$ cat src/rtl/mem_bridge.sv
`default_nettype none
// ============================================================================
// Module   : mem_bridge
// Purpose  : Bridges CPU single-word data reads/writes and 32-bit instruction
//            fetches onto a 16-bit request/acknowledge backend port. Data
//            accesses map to {8'h00, addr}. Instruction accesses map to
//            {INSTR_SPACE, addr, beat}. A fetch takes two backend beats:
//            beat 0 is the low half and beat 1 is the high half.
// Ports    : clk, rst (async, active-high)
//            CPU side     : ram_read, ram_write, ram_instr_access, addr, wdata
//                           -> mem_rdata, instr, mem_busy, mem_ready
//            Backend side : m_req, m_we, m_addr, m_wdata
//                           <- m_ack, m_rvalid, m_rdata
// Options  : MEM_BRIDGE_FETCH_BUF_EN - one-entry instruction buffer.
//            It holds a tag (16-bit addr) and a valid bit. A hit completes
//            the fetch without any backend access.
// Revision : 1.0 - initial release
// ============================================================================
module mem_bridge #(
    parameter int         ADDR_W      = 24,
    parameter logic [6:0] INSTR_SPACE = 7'h01
) (
    input  logic              clk,
    input  logic              rst,
    input  logic              ram_read,
    input  logic              ram_write,
    input  logic              ram_instr_access,
    input  logic [15:0]       addr,
    input  logic [15:0]       wdata,
    output logic [15:0]       mem_rdata,
    output logic [31:0]       instr,
    output logic              mem_busy,
    output logic              mem_ready,
    output logic              m_req,
    output logic              m_we,
    output logic [ADDR_W-1:0] m_addr,
    output logic [15:0]       m_wdata,
    input  logic              m_ack,
    input  logic              m_rvalid,
    input  logic [15:0]       m_rdata
);

    typedef enum logic [1:0] {
        S_IDLE = 2'd0,
        S_REQ  = 2'd1,
        S_WAIT = 2'd2,
        S_DONE = 2'd3
    } state_t;

    state_t              state_q, state_d;
    logic                beat_q, beat_d;       // instruction beat in flight
    logic                wr_q, wr_d;           // current transaction is a write
    logic                ispace_q, ispace_d;   // current transaction is instruction space
    logic                busy_q, busy_d;
    logic                ready_q, ready_d;
    logic                m_req_q, m_req_d;
    logic                m_we_q, m_we_d;
    logic [ADDR_W-1:0]   m_addr_q, m_addr_d;
    logic [15:0]         m_wdata_q, m_wdata_d;
    logic [15:0]         rdata_q, rdata_d;
    logic [31:0]         instr_q, instr_d;
`ifdef MEM_BRIDGE_FETCH_BUF_EN
    logic [15:0]         tag_q, tag_d;
    logic                valid_q, valid_d;
`endif

    always_comb begin
        state_d   = state_q;
        beat_d    = beat_q;
        wr_d      = wr_q;
        ispace_d  = ispace_q;
        busy_d    = busy_q;
        ready_d   = 1'b0;
        m_req_d   = m_req_q;
        m_we_d    = m_we_q;
        m_addr_d  = m_addr_q;
        m_wdata_d = m_wdata_q;
        rdata_d   = rdata_q;
        instr_d   = instr_q;
`ifdef MEM_BRIDGE_FETCH_BUF_EN
        tag_d     = tag_q;
        valid_d   = valid_q;
`endif
        case (state_q)
            S_IDLE: begin
                busy_d  = 1'b0;
                m_req_d = 1'b0;
                m_we_d  = 1'b0;
                // A write takes priority; a simultaneous read is dropped.
                if (ram_write) begin
                    wr_d      = 1'b1;
                    ispace_d  = ram_instr_access;
                    beat_d    = 1'b0;
                    m_wdata_d = wdata;
                    m_addr_d  = ram_instr_access ? {INSTR_SPACE, addr, 1'b0}
                                                 : {8'h00, addr};
                    state_d   = S_REQ;
                    busy_d    = 1'b1;
                    m_req_d   = 1'b1;
                    m_we_d    = 1'b1;
`ifdef MEM_BRIDGE_FETCH_BUF_EN
                    // Program loading may overwrite the buffered word.
                    if (ram_instr_access) begin
                        valid_d = 1'b0;
                    end
`endif
                end else if (ram_read) begin
                    wr_d     = 1'b0;
                    ispace_d = ram_instr_access;
                    beat_d   = 1'b0;
                    busy_d   = 1'b1;
`ifdef MEM_BRIDGE_FETCH_BUF_EN
                    // A hit needs no backend access. instr already holds the
                    // word, because the last completed fetch loaded the tag.
                    if (ram_instr_access && valid_q && (tag_q == addr)) begin
                        state_d = S_DONE;
                        ready_d = 1'b1;
                    end else begin
                        m_addr_d = ram_instr_access ? {INSTR_SPACE, addr, 1'b0}
                                                    : {8'h00, addr};
                        state_d  = S_REQ;
                        m_req_d  = 1'b1;
                    end
`else
                    m_addr_d = ram_instr_access ? {INSTR_SPACE, addr, 1'b0}
                                                : {8'h00, addr};
                    state_d  = S_REQ;
                    m_req_d  = 1'b1;
`endif
                end
            end
            S_REQ: begin
                if (m_ack) begin
                    m_req_d = 1'b0;
                    m_we_d  = 1'b0;
                    if (wr_q) begin
                        state_d = S_DONE;
                        ready_d = 1'b1;
                    end else begin
                        state_d = S_WAIT;
                    end
                end
            end
            S_WAIT: begin
                if (m_rvalid) begin
                    if (!ispace_q) begin
                        rdata_d = m_rdata;
                        state_d = S_DONE;
                        ready_d = 1'b1;
                    end else if (!beat_q) begin
                        // Low half is in; request the high half at addr LSB=1.
                        instr_d[15:0] = m_rdata;
                        beat_d        = 1'b1;
                        m_addr_d[0]   = 1'b1;
                        m_req_d       = 1'b1;
                        state_d       = S_REQ;
                    end else begin
                        instr_d[31:16] = m_rdata;
                        state_d        = S_DONE;
                        ready_d        = 1'b1;
`ifdef MEM_BRIDGE_FETCH_BUF_EN
                        tag_d          = m_addr_q[16:1];
                        valid_d        = 1'b1;
`endif
                    end
                end
            end
            S_DONE: begin
                busy_d  = 1'b0;
                state_d = S_IDLE;
            end
            default: begin
                state_d = S_IDLE;
            end
        endcase
    end

    always_ff @(posedge clk or posedge rst) begin
        if (rst) begin
            state_q   <= S_IDLE;
            beat_q    <= 1'b0;
            wr_q      <= 1'b0;
            ispace_q  <= 1'b0;
            busy_q    <= 1'b0;
            ready_q   <= 1'b0;
            m_req_q   <= 1'b0;
            m_we_q    <= 1'b0;
            m_addr_q  <= '0;
            m_wdata_q <= 16'h0000;
            rdata_q   <= 16'h0000;
            instr_q   <= 32'h0000_0000;
`ifdef MEM_BRIDGE_FETCH_BUF_EN
            tag_q     <= 16'h0000;
            valid_q   <= 1'b0;
`endif
        end else begin
            state_q   <= state_d;
            beat_q    <= beat_d;
            wr_q      <= wr_d;
            ispace_q  <= ispace_d;
            busy_q    <= busy_d;
            ready_q   <= ready_d;
            m_req_q   <= m_req_d;
            m_we_q    <= m_we_d;
            m_addr_q  <= m_addr_d;
            m_wdata_q <= m_wdata_d;
            rdata_q   <= rdata_d;
            instr_q   <= instr_d;
`ifdef MEM_BRIDGE_FETCH_BUF_EN
            tag_q     <= tag_d;
            valid_q   <= valid_d;
`endif
        end
    end

    assign mem_rdata = rdata_q;
    assign instr     = instr_q;
    assign mem_busy  = busy_q;
    assign mem_ready = ready_q;
    assign m_req     = m_req_q;
    assign m_we      = m_we_q;
    assign m_addr    = m_addr_q;
    assign m_wdata   = m_wdata_q;

endmodule

`default_nettype wire
$ cat config.mk
export PLATFORM = ihp-sg13g2
export DESIGN_NAME = mem_bridge
export DESIGN_NICKNAME = d
export VERILOG_FILES = /design/src/rtl/mem_bridge.sv
export SDC_FILE = /design/constraint.sdc
export NUM_CORES = 1
export LEC_CHECK = 0
export BUFFER_PORTS_ARGS = -buffer_cell sg13g2_buf_2
export CAP_MARGIN = 10
export CORE_MARGIN = 20
export CORE_UTILIZATION = 40
export DETAILED_ROUTE_END_ITERATION = 8
export PLACE_DENSITY = 0.67
export SLEW_MARGIN = 20
export SYNTH_ARGS = -nofsm -noshare
export SYNTH_HDL_FRONTEND = slang
export SYNTH_SLANG_ARGS = --single-unit
$ cat constraint.sdc
create_clock -name clk -period 2.6 [get_ports clk]
set_input_delay 0.52 -clock clk [delete_from_list [all_inputs] [get_ports clk]]
set_output_delay 0.52 -clock clk [all_outputs]
set_load 0.02 [all_outputs]
==> run_results.csv, run 1 <==
group,metric,value,unit
routing,detail_route.wl_per_cell,31.5,µm
timing,finalSetupViolations,0,
setup_path,critical_path.startpoint,"state_q[1]$_DFFE_PP0P_",
synthesis,dominant_combinational_cell_family_by_area_after_synthesis,"multiplexers",
placement,routabilityCongestion,0.539,
die,core_area,16300,µm²
synthesis,syn_std_cell_area,6840,µm²
pwr,power.total,5.15,mW
synthesis,ys_types,21,
finish,layout-area-overhead-vs-synth,24.3,%
outcome,failed_checks,"max-fanout violations",
timing,number_of_pins_with_negative_max_slew_slack_in_the_final_report,0,
setup_path,path_max_fanout,8,
placement,dp_worst_setup_slack,939,ps
placement,hpwlAfterDp,10900,µm
synthesis,yosys-mux-area-fraction,26.0,%
routing,routed_wirelength,13400,µm
routing,drcViolationCount,0,
synthesis,syn-mean-instance-area,27.4,µm²
routing,detailroute.via_count,2329,
finish,count_of_antenna_diodes_in_the_layout,0,
routing,first_iter_violations,64,
cts,cts_made_buffers,17,
die,die_width,171,µm
setup_path,list_of_cells_traversed_by_the_critical_path,"nor2b_2 -> nand4_1 -> buf_2 -> mux2_1",
timing,fin_tns_setup,0,ps
timing,number_of_failing_hold_endpoints_at_the_final_stage,0,
synthesis,post_synth_and_or_nand_nor_area_fraction,3.58,%
finish,post_route_cells_drive_above_1_share,37.6,%
placement,portBuffers,140,
die,initial_core_utilization,42.0,%
job,maxCapViolCount,0,
routing,via_per_inst,5.47,
pwr,sequential_share_of_power,56.4,%
pwr,peak_ir_drop_on_the_vdd_network,6030,µV
cts,cts.repair.resized,0,
synthesis,postSynthCellCount,250,
pwr,power.leakage,548,nW
setup_path,crit_type,"flop to flop",
die,die-area,29200,µm²
synthesis,synth_top_cell_area_share,64.5,%
routing,dr.pass1.iters,4,
cts,clock_tree.buffer_depth,2,
global_routing,maximum_number_of_pins_on_one_net_before_global_route_repair,17,
cts,clk_root_buffer_cell,"buf_4",
setup_path,worst_r2r_startpoint,"state_q[1]$_DFFE_PP0P_",
setup_path,worst_path_largest_cell_delay,520,ps
pwr,power.share.switching,24.4,%
die,tap_cells,0,
cts,post_cts_hold_buffer_count,0,
hold_path,min-delay-start,"m_we$_DFFE_PP0P_",
global_routing,antenna_found_initial,0,
timing,finalCriticalPeriod,1420,ps
pwr,internal_power,3.89,mW
die,placementRows,33,
setup_path,arrival,1640,ps
routing,ant_nets,0,
synthesis,synth.top_cells.by_count,"98 x mux2_1, 90 x dfrbpq_1, 8 x buf_1, 8 x o21ai_1, 6 x buf_4",
global_routing,grt_pass1_wl,19700,µm
pwr,net-switching-power,1.26,mW
setup_path,highest_delay_cell_along_the_critical_path,"nand4_1",
cts,cts_setup_buffers,0,
global_routing,grt_pass1_vias,2687,
timing,timing.fmax,0.704,GHz
timing,slew_headroom,76.6,%
synthesis,ys_warn_count,1,
setup_path,critical_path_buf_inv_count,1,
cts,level_count_of_the_clock_h_tree,4,
setup_path,kind_of_end_point_of_the_critical_path,"flop",
synthesis,synth_compound_gate_area_share,1.35,%
die,boundaryPins,147,
pwr,power.share.clock,15.8,%
timing,setup_repair_after_global_routing_missed_its_margin,"false",
cts,clk_latency,340,ps
cts,clock_pin_slew_on_the_worst_setup_and_hold_paths,40,ps
synthesis,synth.most_common_cell,"mux2_1",
hold_path,worstHoldPathType,"flop to flop",
timing,worst-slew-pin-transition,587,ps
synthesis,synthDominantAreaCellType,"dfrbpq_1",
synthesis,dominantRegCellSynth,"dfrbpq_1",
pwr,power_per_cell_area,605,nW/µm²
timing,timing.clock.skew,4.96,ps
timing,min_period_over_period,54.6,%
synthesis,synth_seq_cells,90,
setup_path,worst_path_top_cell_family_by_delay,"simple AND/OR/NAND/NOR gates",
outcome,status,"finished with violations",
global_routing,grt_overflow,0,
die,die_y,171,µm
global_routing,grt_use_total,6.30,%
synthesis,synth.yosys.seq_area_share,64.5,%
pwr,combinational_power_share,27.8,%
timing,final_critical_path_setup_slack,1180,ps
finish,finalNetCount,477,
setup_path,timing.critical_path.required,2820,ps
synthesis,synth.top_cells.by_area,"dfrbpq_1 64%, mux2_1 26%, buf_8 1.7%",
cts,clock_sink_count,90,
timing,number_of_max_fanout_violations_in_the_final_report,1,
synthesis,post_synth_xor_area_fraction,0,%
setup_path,setup.worst_path.start_class,"flop",
cts,tritoncts,"done",
cell usage in the layout (no fill, tap or decap):
master    count
buf_4         1
mux2_1       98
dfrbpq_1     90
or2_1         1
nor2b_1       4
nand2b_1      2
and2_1        2
a21oi_1       1
nor2b_2       1
inv_1         9
nand2_1       5
a22oi_1       1
buf_8        16
nand4_1       2
nand3_1       3
buf_2       142
buf_1        28
o21ai_1       8
tielo         6
nand3b_1      4
nor2_1        2
final timing paths:
| path | end | slack [ps] | cells after the start |
|---|---|---|---|
| worst max-delay path | instr[21]$_DFFE_PP0P_ | 1180 | 4 |
| worst min-delay path | m_we$_DFFE_PP0P_ | 310 | 2 |
| worst max register to register | instr[21]$_DFFE_PP0P_ | 1180 | 4 |
| worst min register to register | m_we$_DFFE_PP0P_ | 310 | 2 |
| max in group asynchronous | state_q[0]$_DFFE_PP0P_ | 1420 | 5 |
| min in group asynchronous | m_wdata[2]$_DFFE_PP0P_ | 540 | 2 |
kinds of logic (layout without fill, tap and decap cells):
family,count (synthesis),in the layout
other,1,6
AO/OA/AOI/OAI,10,10
multiplexers,98,98
flip-flops,90,90
AND/OR/NAND/NOR,26,26
buffers and inverters,25,196
layout make-up:
cell class              instances  area (µm²)
fillers                       884        7790
flip-flops and latches         90        4410
multi-input cells             134        2120
repair buffers                170        1490
clock buffers                  17         392
tie cells                       6        43.5
clock inverters                 6        32.7
inverters                       3        16.3
registers in the layout, summed over array words and instances, names as in the netlist:
register and count:
state_q 2, m_wdata 16, mem_rdata 16, instr 32
mem_busy 1, wr_q 1, m_req 1, m_we 1
m_addr 18, beat_q 1, mem_ready 1
layer usage:
metal	part of all wire [%]	track usage (%)	wire length (µm)
Metal2	48	13.7	6500
Metal3	52	11.7	6940
Metal4	0	0	0
Metal5	0	0	0
power by group through the flow:
stage          logic [mW]  clock network, mW  registers, mW
2_1_floorplan       0.623                  0           3.20
3_3_place_gp         1.45                  0           2.93
3_5_place_dp         1.46                  0           2.93
4_1_cts              1.46              0.837           2.92
5_1_grt              1.55              0.888           2.96
6_report             1.43              0.811           2.90
metrics by stage:
stage,hold WS (ps),utilization (%),cell area (µm²),cells
3_3_place_gp,288,49.6,8080,403
3_5_place_dp,295,49.6,8080,403
4_1_cts,308,52.2,8500,426
2_1_floorplan,287,-,6870,255
6_report,307,52.2,8500,426
5_1_grt,325,52.2,8500,426
worst register-to-register path, stage by stage (launching register included):
cell      delay [ps]
dfrbpq_1         220
nor2b_2          150
nand4_1          520
buf_2            270
mux2_1           150
Power figures use the tool's default switching activity.
==> run 2, diff against run 1 <==
--- a/config.mk
+++ b/config.mk
@@ -10,7 +10,7 @@
 export CORE_MARGIN = 20
 export CORE_UTILIZATION = 40
 export DETAILED_ROUTE_END_ITERATION = 8
-export PLACE_DENSITY = 0.67
+export PLACE_DENSITY = 0.7
 export SLEW_MARGIN = 20
 export SYNTH_ARGS = -nofsm -noshare
 export SYNTH_HDL_FRONTEND = slang
==> constraint.sdc (replaced) <==
create_clock -name clk -period 1.3 [get_ports clk]
set_input_delay 0.26 -clock clk [delete_from_list [all_inputs] [get_ports clk]]
set_output_delay 0.26 -clock clk [all_outputs]
set_load 0.02 [all_outputs]
==> run_results.csv, run 2 (same netlist as run 1, synthesis figures left out) <==
group,metric,value,unit
timing,finalSetupViolations,0,
routing,dr_wl_metal4,22,µm
global_routing,grt_overflow,0,
setup_path,worst_path_top_cell_family_by_delay,"simple AND/OR/NAND/NOR gates",
routing,routed_wirelength,13400,µm
setup_path,crit_type,"flop to flop",
global_routing,maximum_number_of_pins_on_one_net_before_global_route_repair,17,
finish,fillers,864,
setup_path,arrival,1360,ps
timing,finalCriticalPeriod,1150,ps
timing,setup_repair_after_global_routing_missed_its_margin,"false",
setup_path,list_of_cells_traversed_by_the_critical_path,"nor2b_2 -> nand4_1 -> buf_2 -> buf_2 -> mux2_1",
routing,detailroute.via_count,2383,
placement,portBuffers,140,
timing,worst-slew-pin-transition,258,ps
finish,post_route_cells_drive_above_1_share,38.9,%
cts,post_cts_hold_buffer_count,0,
setup_path,path_max_fanout,7,
finish,finalNetCount,486,
timing,slew_headroom,89.7,%
placement,placed_cell_area,8210,µm²
job,maxCapViolCount,0,
die,die_width,171,µm
timing,timing.fmax,0.867,GHz
die,tap_cells,0,
die,die_y,171,µm
timing,number_of_failing_hold_endpoints_at_the_final_stage,0,
timing,number_of_max_fanout_violations_in_the_final_report,1,
placement,dpl.cell_count,412,
global_routing,antenna_found_initial,0,
die,placementRows,33,
routing,via_per_inst,5.48,
timing,timing.clock.skew,5.07,ps
setup_path,critical_path_buf_inv_count,2,
cts,clock_tree.buffer_depth,2,
routing,ant_nets,0,
setup_path,kind_of_end_point_of_the_critical_path,"flop",
die,boundaryPins,147,
cts,cts_setup_buffers,0,
routing,wl_metal2,6300,µm
cts,tritoncts,"done",
finish,most-common-layout-cells,"145 x buf_2, 98 x mux2_1, 90 x dfrbpq_1, 29 x buf_1, 19 x buf_8",
pwr,power_per_cell_area,1200,nW/µm²
cts,clk_root_buffer_cell,"buf_4",
finish,post-route-cell-area,8640,µm²
routing,first_iter_violations,53,
routing,detail_route.wl_per_cell,30.9,µm
setup_path,setup.worst_path.start_class,"flop",
finish,count_of_antenna_diodes_in_the_layout,0,
outcome,status,"finished with violations",
pwr,peak_ir_drop_on_the_vdd_network,8330,µV
placement,hpwlAfterDp,11000,µm
cts,level_count_of_the_clock_h_tree,4,
timing,min_period_over_period,88.8,%
global_routing,grt_use_total,6.32,%
cts,cts.repair.resized,0,
global_routing,grt_pass1_vias,2842,
pwr,power.leakage,543,nW
cts,clk_latency,330,ps
die,initial_core_utilization,42.0,%
die,core_area,16300,µm²
global_routing,grt_pass1_wl,20000,µm
hold_path,worstHoldPathType,"input port to flop",
setup_path,highest_delay_cell_along_the_critical_path,"dfrbpq_1",
die,die-area,29200,µm²
outcome,failed_checks,"max-fanout violations",
finish,fin_cells,435,
timing,number_of_pins_with_negative_max_slew_slack_in_the_final_report,0,
setup_path,crit_top_cell,"buf_2",
cts,cts_made_buffers,17,
cts,clock_sink_count,90,
setup_path,timing.critical_path.required,1510,ps
finish,layout-area-overhead-vs-synth,26.3,%
placement,routabilityCongestion,0.549,
setup_path,worst_path_largest_cell_delay,230,ps
cts,clock_pin_slew_on_the_worst_setup_and_hold_paths,40,ps
timing,fin_tns_setup,0,ps
routing,drcViolationCount,0,
finish,largest_register_ffs,32,
setup_path,rrSetupSlack,150,ps
routing,metal3_length,7110,µm
routing,dr.pass1.iters,4,
finish,final_common_cell,"buf_2",
[run 2: area by class of cell]
| type | count | area [µm²] | area share (%) |
|---|---|---|---|
| timing repair buffer | 179 | 1630 | 18.8 |
| clock buffer | 17 | 392 | 4.54 |
| sequential | 90 | 4410 | 51.1 |
| inverter | 3 | 18.1 | 0.210 |
| tie | 6 | 43.5 | 0.504 |
| clock inverter | 6 | 32.7 | 0.378 |
| multi-input combinational | 134 | 2120 | 24.5 |
[run 2: power breakdown]
| group | internal, mW | switching [mW] | total [mW] |
|---|---|---|---|
| combinational | 1.50 | 1.42 | 2.92 |
| clock | 0.941 | 0.678 | 1.62 |
| sequential | 5.40 | 0.431 | 5.83 |
| total | 7.84 | 2.53 | 10.4 |
[run 2: stage by stage]
stage / hold WS (ps) / worst slack [ps] / total power [mW] / utilization (%)
floorplan: 287 / 46.8 / 7.64 / -
global placement: 290 / 198 / 8.81 / 50.4
detailed placement: 296 / 157 / 8.86 / 50.4
CTS: 102 / 138 / 10.5 / 53.0
global route: 85.9 / 57.6 / 10.8 / 53.0
finish: 121 / 146 / 10.4 / 53.0
[run 2: worst paths after layout]
path	to	startpoint	cells after the start
max	instr[6]$_DFFE_PP0P_	state_q[1]$_DFFE_PP0P_	5
min	m_addr[0]$_DFFE_PP0P_	addr[0]	3
max reg2reg	instr[6]$_DFFE_PP0P_	state_q[1]$_DFFE_PP0P_	5
min in group asynchronous	m_wdata[4]$_DFFE_PP0P_	rst	4
max in group asynchronous	m_addr[13]$_DFFE_PP0P_	rst	5
min reg2reg	m_we$_DFFE_PP0P_	m_we$_DFFE_PP0P_	2
[run 2: metal layers]
| layer | global-route usage [%] | vias up | part of all wire [%] |
|---|---|---|---|
| Metal5 | 0 | - | 0 |
| Metal4 | 0 | 0 | 0.16 |
| Metal3 | 12.1 | 4 | 53 |
| Metal2 | 13.2 | 1077 | 47 |
| Metal1 | - | 1302 | - |
[run 2: worst min-delay path: stages]
cell,delay (ps)
buf_2,60
nand2b_1,40
a22oi_1,50
==> run 3, diff against run 2 <==
==> constraint.sdc (replaced) <==
create_clock -name clk -period 1.3 [get_ports clk]
set_input_delay 0.325 -clock clk [delete_from_list [all_inputs] [get_ports clk]]
set_output_delay 0.325 -clock clk [all_outputs]
set_load 0.02 [all_outputs]
==> run_results.csv, run 3 (same netlist as run 1, synthesis figures left out) <==
group,metric,value,unit
setup_path,worst_r2r_startpoint,"state_q[1]$_DFFE_PP0P_",
timing,finalSetupViolations,0,
die,tap_cells,0,
setup_path,worst_path_largest_cell_delay,210,ps
die,boundaryPins,147,
die,die-area,29200,µm²
cts,cts_setup_buffers,0,
global_routing,maximum_number_of_pins_on_one_net_before_global_route_repair,17,
hold_path,hold_path_end,"m_addr[0]$_DFFE_PP0P_",
pwr,sequential_share_of_power,56.1,%
setup_path,critical_path_buf_inv_count,2,
global_routing,antenna_found_initial,0,
finish,final_common_cell,"buf_2",
routing,dr_wl_metal4,22,µm
routing,dr.pass1.iters,4,
timing,number_of_max_fanout_violations_in_the_final_report,1,
routing,first_iter_violations,65,
placement,routabilityCongestion,0.544,
pwr,internal_power,7.81,mW
die,core_area,16300,µm²
hold_path,number_of_stages_on_the_worst_hold_path,3,
routing,metal3_length,6860,µm
outcome,failed_checks,"max-fanout violations",
cts,clock_sink_count,90,
routing,drcViolationCount,0,
setup_path,rr_worst_depth,5,
pwr,combinational_power_share,28.1,%
finish,count_of_antenna_diodes_in_the_layout,0,
cts,clock_pin_slew_on_the_worst_setup_and_hold_paths,30,ps
routing,via_per_inst,5.58,
timing,timing.fmax,0.904,GHz
timing,number_of_pins_with_negative_max_slew_slack_in_the_final_report,0,
die,initial_core_utilization,42.0,%
cts,tritoncts,"done",
global_routing,grt_use_total,6.29,%
setup_path,arrival,1320,ps
cts,clk_root_buffer_cell,"buf_4",
setup_path,path_max_fanout,8,
timing,min_period_over_period,85.1,%
hold_path,worstHoldPathType,"input port to flop",
timing,slew_headroom,89.3,%
setup_path,kind_of_end_point_of_the_critical_path,"flop",
cts,level_count_of_the_clock_h_tree,4,
finish,layout-area-overhead-vs-synth,25.7,%
setup_path,setup.worst_path.start_class,"flop",
finish,most-common-layout-cells,"149 x buf_2, 98 x mux2_1, 90 x dfrbpq_1, 28 x buf_1, 16 x buf_8",
pwr,power_per_cell_area,1200,nW/µm²
timing,number_of_failing_hold_endpoints_at_the_final_stage,0,
job,maxCapViolCount,0,
timing,fin_tns_setup,0,ps
global_routing,grt_pass1_wl,19800,µm
cts,cts_made_buffers,17,
placement,portBuffers,140,
hold_path,min-delay-start,"addr[0]",
pwr,power.share.switching,24.5,%
routing,ant_nets,0,
pwr,power.leakage,548,nW
finish,post_route_cells_drive_above_1_share,39.1,%
finish,post-route-cell-area,8600,µm²
die,die_width,171,µm
routing,wl_metal2,6600,µm
die,die_y,171,µm
finish,finalNetCount,486,
setup_path,r2r-end,"instr[5]$_DFFE_PP0P_",
placement,hpwlAfterDp,11000,µm
routing,detail_route.wl_per_cell,31.0,µm
outcome,status,"finished with violations",
setup_path,crit_type,"flop to flop",
cts,post_cts_hold_buffer_count,0,
pwr,net-switching-power,2.54,mW
setup_path,highest_delay_cell_along_the_critical_path,"dfrbpq_1",
global_routing,grt_pass1_vias,2797,
cts,cts.repair.resized,0,
finish,largest_register_ffs,32,
placement,placed_cell_area,8170,µm²
die,placementRows,33,
timing,worst-slew-pin-transition,267,ps
global_routing,grt_overflow,0,
timing,finalCriticalPeriod,1110,ps
timing,setup_repair_after_global_routing_missed_its_margin,"false",
timing,timing.clock.skew,1.76,ps
setup_path,timing.critical_path.required,1520,ps
routing,routed_wirelength,13500,µm
setup_path,worst_path_top_cell_family_by_delay,"simple AND/OR/NAND/NOR gates",
cts,clock_tree.buffer_depth,2,
pwr,power.share.clock,15.8,%
pwr,peak_ir_drop_on_the_vdd_network,12200,µV
cts,clk_latency,330,ps
setup_path,rrSetupSlack,190,ps
setup_path,list_of_cells_traversed_by_the_critical_path,"nor2b_2 -> nand4_1 -> buf_1 -> buf_2 -> mux2_1",
routing,detailroute.via_count,2429,
-- run 3: changes by cell type in the layout (fill, tap and decap cells not counted) --
cell | before | now
buf_1 | 29 | 28
buf_2 | 145 | 149
inv_2 | 1 | 0
inv_4 | 0 | 1
buf_8 | 19 | 16
-- run 3: through the flow --
stage | hold slack [ps] | power, mW | std cells | worst slack (ps) | util (%)
2_1_floorplan | 287 | 7.64 | 255 | 231 | -
3_3_place_gp | 292 | 8.79 | 412 | 166 | 50.2
3_5_place_dp | 299 | 8.82 | 412 | 131 | 50.2
4_1_cts | 160 | 10.5 | 435 | 191 | 52.8
5_1_grt | 148 | 10.8 | 435 | 139 | 52.8
6_report | 175 | 10.3 | 435 | 194 | 52.8
-- run 3: how the worst max path moves through the flow --
| stage | from | cells after the start | slack (ps) | to |
|---|---|---|---|---|
| finish | state_q[1]$_DFFE_PP0P_ | 5 | 190 | instr[5]$_DFFE_PP0P_ |
| global route | state_q[1]$_DFFE_PP0P_ | 5 | 140 | instr[0]$_DFFE_PP0P_ |
| CTS | m_addr[17]$_DFFE_PP0P_ | 1 | 190 | m_addr[17] |
| detailed placement | ram_write | 5 | 130 | m_addr[9]$_DFFE_PP0P_ |
| global placement | ram_write | 5 | 170 | m_addr[13]$_DFFE_PP0P_ |
| floorplan | ram_instr_access | 4 | 230 | m_addr[1]$_DFFE_PP0P_ |
-- run 3: metal layers --
layer | track usage, % | part of all wire [%]
Metal4 | 0 | 0.16
Metal5 | 0 | 0
Metal3 | 11.3 | 51
Metal2 | 14.1 | 49
-- run 3: power groups by stage --
stage          Sequential, mW  Combinational (mW)  Clock [mW]
6_report                 5.81                2.91        1.63
5_1_grt                  5.92                3.12        1.78
4_1_cts                  5.83                2.97        1.67
3_5_place_dp             5.86                2.97           0
3_3_place_gp             5.86                2.93           0
2_1_floorplan            6.39                1.25           0
-- run 3: area by class of cell --
| cell class | count | area, µm² |
|---|---|---|
| flip-flops and latches | 90 | 4410 |
| tie cells | 6 | 43.5 |
| clock inverters | 6 | 32.7 |
| clock buffers | 17 | 392 |
| fillers | 851 | 7690 |
| repair buffers | 179 | 1580 |
| inverters | 3 | 21.8 |
| multi-input cells | 134 | 2120 |
-- run 3: worst min-delay path: cells and delay by family --
family,cells,cell delay [ps]
buffers and inverters,1,60
AOI/OAI and AO/OA,1,50
and+or+nand+nor,1,40
